===== config.mk =====
export PLATFORM = asap7
export DESIGN_NAME = fpga_msg_tx
export DESIGN_NICKNAME = d
export VERILOG_FILES = /design/src/rtl/fpga_msg_tx.sv
export SDC_FILE = /design/constraint.sdc
export NUM_CORES = 1
export LEC_CHECK = 0
export BUFFER_PORTS_ARGS = -buffer_cell BUFx2_ASAP7_75t_R
export CAP_MARGIN = 20
export CORE_ASPECT_RATIO = 0.8
export CORE_MARGIN = 1
export CORE_UTILIZATION = 41
export CORNER = BC
export CTS_CLUSTER_SIZE = 30
export DETAILED_ROUTE_END_ITERATION = 6
export PLACE_DENSITY = 0.58
export SLEW_MARGIN = 15
export SYNTH_ARGS = -nofsm -noshare
export SYNTH_HDL_FRONTEND = slang
export SYNTH_SLANG_ARGS = --single-unit

===== constraint.sdc =====
# times in ps, capacitances in fF
create_clock -name bus_clk -period 360 [get_ports bus_clk]
set_input_delay 36 -clock bus_clk [delete_from_list [all_inputs] [get_ports bus_clk]]
set_output_delay 36 -clock bus_clk [all_outputs]
set_load 5 [all_outputs]

===== src/rtl/fpga_msg_tx.sv =====
// fpga_msg_tx: turns host commands into framed 32-bit words for the host-bound FIFO.
//   bus_clk   in   clock, rising edge
//   reset     in   asynchronous active-high reset
//   cmd_empty in   command FIFO (FWFT) empty
//   cmd_data  in   head-of-FIFO command, opcode in [31:28]
//   cmd_rd_en out  registered one-cycle pop of the command FIFO
//   tx_full   in   host-bound FIFO full
//   tx_wr_en  out  combinational write strobe into host-bound FIFO
//   tx_data   out  word written when tx_wr_en=1
//   host_open in   host has the read device open
//   busy      out  state is not IDLE
//   seq       out  current frame sequence number
//   err       out  sticky unknown-opcode flag
module fpga_msg_tx #(
    parameter logic [7:0] HDR_TAG = 8'hA5,
    parameter logic [7:0] TRL_TAG = 8'h5A
) (
    input  logic        bus_clk,
    input  logic        reset,
    input  logic        cmd_empty,
    input  logic [31:0] cmd_data,
    output logic        cmd_rd_en,
    input  logic        tx_full,
    output logic        tx_wr_en,
    output logic [31:0] tx_data,
    input  logic        host_open,
    output logic        busy,
    output logic [7:0]  seq,
    output logic        err
);

    localparam int unsigned LEN_W = 16;
    localparam int unsigned SEQ_W = 8;

    localparam logic [3:0] OP_START = 4'h1;
    localparam logic [3:0] OP_STOP  = 4'h2;
    localparam logic [3:0] OP_PING  = 4'h3;

    typedef enum logic [2:0] {
        IDLE,
        HDR,
        PAYLOAD,
        TRAILER,
        PING
    } state_t;

    state_t             state, state_d;
    logic               rd_en_d;
    logic [SEQ_W-1:0]   seq_d;
    logic               err_d;
    logic               aborted, aborted_d;
    logic [LEN_W-1:0]   csum, csum_d;
    logic [LEN_W-1:0]   index, index_d;
    logic [LEN_W-1:0]   len, len_d;
    logic [LEN_W-1:0]   echo, echo_d;

    logic               head_valid;
    logic [3:0]         opcode;
    logic               can_write;
    logic [31:0]        pay_word;
    logic               unused_cmd_bits;

    // A command is only visible once the previous pop has taken effect
    assign head_valid      = !cmd_empty && !cmd_rd_en;
    assign opcode          = cmd_data[31:28];
    assign can_write       = !tx_full && host_open;
    assign pay_word        = {seq, 8'h00, index};
    // Reserved command bits, intentionally ignored
    assign unused_cmd_bits = ^cmd_data[27:16];
    assign busy            = (state != IDLE);

    // State and datapath registers
    always_ff @(posedge bus_clk or posedge reset) begin
        if (reset) begin
            state     <= IDLE;
            cmd_rd_en <= 1'b0;
            seq       <= '0;
            err       <= 1'b0;
            aborted   <= 1'b0;
            csum      <= '0;
            index     <= '0;
            len       <= '0;
            echo      <= '0;
        end else begin
            state     <= state_d;
            cmd_rd_en <= rd_en_d;
            seq       <= seq_d;
            err       <= err_d;
            aborted   <= aborted_d;
            csum      <= csum_d;
            index     <= index_d;
            len       <= len_d;
            echo      <= echo_d;
        end
    end

    // Next-state, write strobe and outgoing word
    always_comb begin
        state_d   = state;
        rd_en_d   = 1'b0;
        seq_d     = seq;
        err_d     = err;
        aborted_d = aborted;
        csum_d    = csum;
        index_d   = index;
        len_d     = len;
        echo_d    = echo;
        tx_wr_en  = 1'b0;
        tx_data   = '0;

        case (state)
            IDLE: begin
                if (head_valid) begin
                    rd_en_d = 1'b1;
                    case (opcode)
                        OP_START: begin
                            len_d   = cmd_data[15:0];
                            state_d = HDR;
                        end
                        OP_PING: begin
                            echo_d  = cmd_data[15:0];
                            state_d = PING;
                        end
                        OP_STOP: ;
                        default: err_d = 1'b1;
                    endcase
                end
            end
            HDR: begin
                tx_data = {HDR_TAG, seq, len};
                if (!host_open) begin
                    state_d = IDLE;
                end else if (can_write) begin
                    tx_wr_en  = 1'b1;
                    csum_d    = '0;
                    index_d   = '0;
                    aborted_d = 1'b0;
                    state_d   = (len == '0) ? TRAILER : PAYLOAD;
                end
            end
            PAYLOAD: begin
                tx_data = pay_word;
                if (!host_open) begin
                    state_d = IDLE;
                end else if (head_valid && opcode == OP_STOP) begin
                    // STOP wins over a pending payload word, even under backpressure
                    rd_en_d   = 1'b1;
                    aborted_d = 1'b1;
                    state_d   = TRAILER;
                end else if (can_write) begin
                    tx_wr_en = 1'b1;
                    csum_d   = csum ^ pay_word[31:16] ^ pay_word[15:0];
                    index_d  = index + LEN_W'(1);
                    if (index == len - LEN_W'(1)) begin
                        state_d = TRAILER;
                    end
                end
            end
            TRAILER: begin
                tx_data = {TRL_TAG, 7'b0, aborted, csum};
                if (!host_open) begin
                    state_d = IDLE;
                end else if (can_write) begin
                    tx_wr_en = 1'b1;
                    seq_d    = seq + SEQ_W'(1);
                    state_d  = IDLE;
                end
            end
            PING: begin
                tx_data = {4'h3, 12'h000, echo};
                if (!host_open) begin
                    state_d = IDLE;
                end else if (can_write) begin
                    tx_wr_en = 1'b1;
                    state_d  = IDLE;
                end
            end
            default: state_d = IDLE;
        endcase
    end

endmodule


==> reports/results.txt, run 1 <==
Gate power share: 54.8%
critical path peak fanout: 17
Routed Antenna Nets: 0
adder-cell share of the synthesized area: 0%
DR pass1 iterations: 4
Max-slew headroom: 57.9%
Post-CTS Setup Inserts: 0
post-synth cell types: 29
Pwr Total: 1.93 mW
Die Height: 14.0 µm
fmax: 3260 MHz
placed cells: 727
placed cell area: 81.9 µm²
area leader, netlist: DFFASRHQNx1
Post-route DRC: 0
largest net degree at the start of global routing: 42
Post-DP HPWL: 1220 µm
Switching Fraction: 42.6%
row count: 43
worst min path class: in -> reg
1st-iter DRT viols: 228
Post-CTS Hold Buffers: 5
final setup violation count: 0
vias in the first global route: 4861
xor/xnor share of the synthesized area: 8.53%
Post-synth top flop: DFFASRHQNx1
port bufs: 68
# nets final: 703
grt peak-use layer: M2
Worst path most repeated cell: OR3x1
fin area: 84.8 µm²
core area: 173 µm²
power per cell area: 22800 nW/µm²
clock sinks: 78
CP Data Required Time: 395 ps
Routed WL: 1640 µm
post-CTS sizing: 0
clock buffer depth: 2
Internal Power: 1.11 mW
Worst setup SP type: flop
total global routing overflow: 0
Syn-to-layout area delta: 15.6%
via count: 5482
post-synthesis cell area: 73.3 µm²
Compound-Gate Fraction of Synth Area: 25.0%
CTS tree: done
Final Hold Viols: 0
die area: 237 µm²
leakage: 42.4 nW
Clock power frac: 12.4%
M4 GRT Util: 2.21%
Routability Congestion: 0.581
worst-margin pin slew: 135 ps
Synth top area share: 40.3%
Via density: 7.25
GRT M2 Usage: 22.6%
CP Capture Type: flop
synth top area cells: DFFASRHQNx1 40%, XNOR2x2 7.0%, OA21x2 6.8%, AO21x1 4.2%, NAND2x1 3.7%
Clock Latency Late Sink: 49 ps
Layout Cells excl Fill: 756
fraction of registers with async set/reset: 100%
RSZ-0062 raised after global routing: no
CTS buffer count: 9
antenna cells: 0
kind of critical path: reg -> reg
Slowest-stage cell, CP: DFFASRHQNx1
syn_area_per_cell: 0.139 µm²
GR Util M3: 15.8%
MaxCap Viol Count: 0
crit path time final: 307 ps
Wirelength per Cell: 2.17 µm
Layout Utilization: 49.0%
register area share after synthesis: 40.3%
Crit path largest cell delay: 63 ps
Clock Skew: 3.11 ps
VDD IR-drop max: 8530 µV
status: finished, final reports clean
post-synthesis simple-gate area fraction: 18.4%
share of cells above drive strength 1: 35.4%
# IOs: 81
setup TNS: 0 ps
Max Slew Vio Count: 0
Synth warnings: 1
period utilisation layout: 85.2%
CP arrival: 342 ps
GRT Overall Usage: 8.68%
H-tree levels: 3
Yosys reg bits: 78
clock slew at reported path FFs: 18 ps
CTS root buf: BUFx4
main combinational cell family by area after synthesis: compound AO/OA/AOI/OAI gates
Mapped Cells: 528
chip width: 16.9 µm
Initial Utilization: 42.4%
first-pass GRT wire length: 2590 µm
worst-path cell chain: INVx1 -> OR3x1 -> OR2x2 -> AO21x1 -> BUFx3 -> OR3x1 -> NAND2x1 -> AND3x1
Seq pwr share: 32.8%
sw power: 0.823 mW
## layout by cell type, fill, tap and decap left out
cell type / n
AND5x1: 6
XOR2x2: 7
XNOR2x2: 32
BUFx2: 82
DFFASRHQNx1: 78
BUFx4: 9
AOI211x1: 5
NAND2x1: 31
BUFx3: 6
INVx1: 59
AOI21x1: 10
OA21x2: 49
OR4x1: 8
INVx3: 2
AND4x1: 8
OR5x1: 5
NOR2x1: 11
AND2x2: 22
OAI21x1: 22
OAI22x1: 9
OR2x2: 9
OA211x2: 11
AND3x1: 27
AO21x1: 35
AO221x1: 17
OR3x1: 19
AO32x1: 5
BUFx12: 2
INVx2: 2
AND2x4: 1
BUFx8: 2
TIEHIx1: 78
BUFx6f: 1
## stage by stage
stage          setup WS, ps  hold slack, ps
2_1_floorplan          84.7            40.9
3_3_place_gp           61.5            45.1
3_5_place_dp           61.4            44.9
4_1_cts                58.1         0.00520
5_1_grt                46.7        -0.00157
6_report               53.3            2.75
## Yosys cell counts, types with 6 or more instances
cell         count
XNOR2x2         32
AND3x1          27
NOR2x1          11
AND2x2          22
DFFASRHQNx1     78
BUFx2           37
OR4x1            8
AND5x1           6
OR3x1           19
XOR2x2           7
OAI21x1         22
OA21x2          49
AO21x1          35
NAND2x1         31
OA211x2         11
OR2x2            9
AND4x1           8
OAI22x1          9
AO221x1         17
INVx1           60
AOI21x1         10
## flip-flops by register name, indices dropped and copies added, names as in the netlist, 3 cells and up
name / count
state: 3
seq: 8
len: 16
csum: 16
index: 16
echo: 16
## worst paths after layout
kind,slack (ps),startpoint,cells after the start,end
max,53,state[2],8,index[7]
min in group asynchronous,14,reset,2,csum[4]
max in group asynchronous,260,reset,3,echo[13]
min,3,cmd_data[1],2,len[1]
min reg2reg,45,index[14],1,index[14]
max reg2reg,53,state[2],8,index[7]
## power groups by stage
stage	clock, mW	sequential [mW]	combinational, mW
2_1_floorplan	0	0.591	0.928
3_3_place_gp	0	0.640	1.05
3_5_place_dp	0	0.641	1.06
4_1_cts	0.243	0.632	1.06
5_1_grt	0.252	0.644	1.11
6_report	0.239	0.633	1.06
## layout make-up
cell class                      instances  area (µm²)
Clock buffer                           13        1.74
Multi-Input combinational cell        349        38.1
Inverter                               61        2.70
Clock inverter                          2       0.146
Sequential cell                        78        29.6
Tie cell                               78        3.41
Fill cell                             948        88.3
Timing Repair Buffer                   89        6.65
Tap cell                               86        2.51
## worst max-delay path: cells and delay by family (launching register included)
family                 cells  cell delay, ps
and+or+nand+nor            5             111
DFF                        1              63
buffers and inverters      2              68
AOI/OAI and AO/OA          1              45
## layer usage
metal / vias up / routed length, µm
M1: 2026 / -
M3: 315 / 765
M6: 0 / 0
M5: 0 / 46
M2: 3075 / 698
M7: - / 0
M4: 66 / 135
## logic make-up after synthesis
kind of cell / Yosys count
other: 1
buffers and inverters: 100
and+or+nand+nor: 147
AOI/OAI and AO/OA: 163
DFF: 78
xor gates and xnor gates: 39
(Power assumes the default switching activity.)
==> run 2, diff against run 1 <==
--- a/config.mk
+++ b/config.mk
@@ -5,6 +5,7 @@
 export SDC_FILE = /design/constraint.sdc
 export NUM_CORES = 1
 export LEC_CHECK = 0
+export ABC_AREA = 1
 export BUFFER_PORTS_ARGS = -buffer_cell BUFx2_ASAP7_75t_R
 export CAP_MARGIN = 20
 export CORE_ASPECT_RATIO = 0.8
==> constraint.sdc (replaced) <==
# times in ps, capacitances in fF
create_clock -name bus_clk -period 320 [get_ports bus_clk]
set_input_delay 32 -clock bus_clk [delete_from_list [all_inputs] [get_ports bus_clk]]
set_output_delay 32 -clock bus_clk [all_outputs]
set_load 5 [all_outputs]
==> reports/results.txt, run 2 <==
# IOs: 81
area leader, netlist: DFFASRHQNx1
Clock Skew: 3.33 ps
Final Hold Viols: 0
Die Height: 14.5 µm
MaxCap Viol Count: 0
Crit path buffers/inverters: 3
Top delay family on crit path: simple AND/OR/NAND/NOR gates
commonest cells after routing, fill and taps aside: 115 x INVx1, 86 x BUFx2, 78 x DFFASRHQNx1, 78 x TIEHIx1, 73 x NOR2x1
CTS root buf: BUFx4
Synth top area share: 37.0%
Max-slew headroom: 58.1%
fraction of registers with async set/reset: 100%
power per cell area: 26000 nW/µm²
most common cell after layout, fill and taps aside: INVx1
clock buffer depth: 2
syn_area_per_cell: 0.129 µm²
Mapped Cells: 620
Pwr Total: 2.42 mW
VDD IR-drop max: 5890 µV
GRT M2 Usage: 22.8%
Worst setup SP type: flop
# nets final: 815
period utilisation layout: 95.9%
row count: 45
GRT Overall Usage: 9.16%
Crit path largest cell delay: 55 ps
Post-DP HPWL: 1420 µm
CTS buffer count: 9
port bufs: 68
share of cells above drive strength 1: 25.0%
CP Data Required Time: 288 ps
antenna cells: 0
critical path peak fanout: 12
Slowest-stage cell, CP: DFFASRHQNx1
first-pass GRT wire length: 2910 µm
Clock Latency Late Sink: 49 ps
most frequent cell after synthesis: INVx1
Max Slew Vio Count: 0
Routed WL: 1870 µm
clock slew at reported path FFs: 18 ps
clock sinks: 78
1st-iter DRT viols: 98
Initial Utilization: 42.3%
leakage: 48.0 nW
grt peak-use layer: M2
worst-path cell chain: INVx1 -> AND3x1 -> BUFx3 -> AND2x2 -> NOR2x1 -> OA21x2 -> BUFx2
Via density: 6.89
register area share after synthesis: 37.0%
most frequent cells after synthesis: 116 x INVx1, 78 x DFFASRHQNx1, 73 x NOR2x1, 61 x AO21x1, 45 x NAND2x1
worst min path class: in -> reg
DR pass1 iterations: 4
via count: 6013
post-synthesis cell area: 79.9 µm²
Worst R2R Setup Slack: 38 ps
Post-synth top flop: DFFASRHQNx1
crit path time final: 307 ps
largest net degree at the start of global routing: 43
H-tree levels: 3
Synth warnings: 1
fmax: 3260 MHz
Syn-to-layout area delta: 16.4%
CTS tree: done
CP arrival: 275 ps
kind of critical path: reg -> out
final setup violation count: 0
chip width: 17.6 µm
vias in the first global route: 5517
Yosys reg bits: 78
Post-route DRC: 0
synth top area cells: DFFASRHQNx1 37%, NOR2x1 8.0%, XOR2x2 7.8%, AO21x1 6.7%, INVx1 6.4%
Routability Congestion: 0.559
M4 GRT Util: 3.07%
Routed Antenna Nets: 0
die area: 255 µm²
worst-margin pin slew: 134 ps
RSZ-0062 raised after global routing: no
post-synth cell types: 33
GR Util M3: 17.5%
Post-CTS Setup Inserts: 0
Wirelength per Cell: 2.14 µm
status: finished, final reports clean
total global routing overflow: 0
setup TNS: 0 ps
CP Capture Type: output pin
core area: 189 µm²
run 2: cell count changes after synthesis, sizes merged, moves of 10 or more:
cell,delta
AO21,+26
AO32,+10
BUF,-16
INV,+57
NAND2,+17
NOR2,+65
NOR3,+10
OA21,-42
OR3,-19
XNOR2,-27
XOR2,+32
run 2: stage by stage:
stage | setup WS, ps | std cells | area, µm² | util (%) | hold slack [ps]
final | 13.2 | 873 | 93.0 | 49.2 | 3.77
after detailed placement | 43.6 | 841 | 90.0 | 47.6 | 46.0
after CTS | 12.8 | 872 | 92.9 | 49.2 | 0.125
after global placement | 44.6 | 841 | 90.0 | 47.6 | 46.2
after global routing | 2.80 | 873 | 93.0 | 49.2 | 0.776
after floorplan | 67.1 | 697 | 83.3 | - | 34.9
run 2: timing repair:
action / in CTS / in global routing
hold buffers: 15 / 1
gates resized for setup: 0 / 0
endpoints found under the hold margin: 15 / 1
run 2: area by class of cell:
class                   instances  area, µm²
repair buffers                 93       6.97
inverters                     118       5.21
multi-input cells             400       43.4
well taps                      90       2.62
clock inverters                 2      0.146
flip-flops and latches         78       29.6
clock buffers                  14       1.71
tie cells                      78       3.41
fillers                      1025       95.9
run 2: path summary, 6_finish.rpt:
| kind | start | to | cells after the start |
|---|---|---|---|
| max in group asynchronous | reset | index[9] | 3 |
| max | state[1] | tx_wr_en | 7 |
| min reg2reg | aborted | aborted | 2 |
| min in group asynchronous | reset | err | 2 |
| min | host_open | cmd_rd_en | 2 |
| max reg2reg | len[1] | state[2] | 11 |
run 2: report_power, final:
part	internal [mW]	leakage [nW]	switching (mW)
clock network	0.134	1.48	0.131
logic	0.650	38.0	0.886
registers	0.484	8.54	0.139
run 2: cell families after synthesis:
logic type,after synthesis,share of synthesized area [%]
AOI/OAI and AO/OA,144,19.7
xor gates and xnor gates,44,8.83
buffers and inverters,141,8.61
DFF,78,37.0
other,1,0.0548
and+or+nand+nor,212,25.7
run 2: routing by layer:
metal  share of wire (%)  vias to the layer above  routed length (µm)
M6                     0                        0                   0
M7                     0                        -                   0
M3                    47                      338                 869
M5                   2.0                        0                  37
M1                     -                     2260                   -
M2                    42                     3359                 790
M4                   9.0                       56                 167
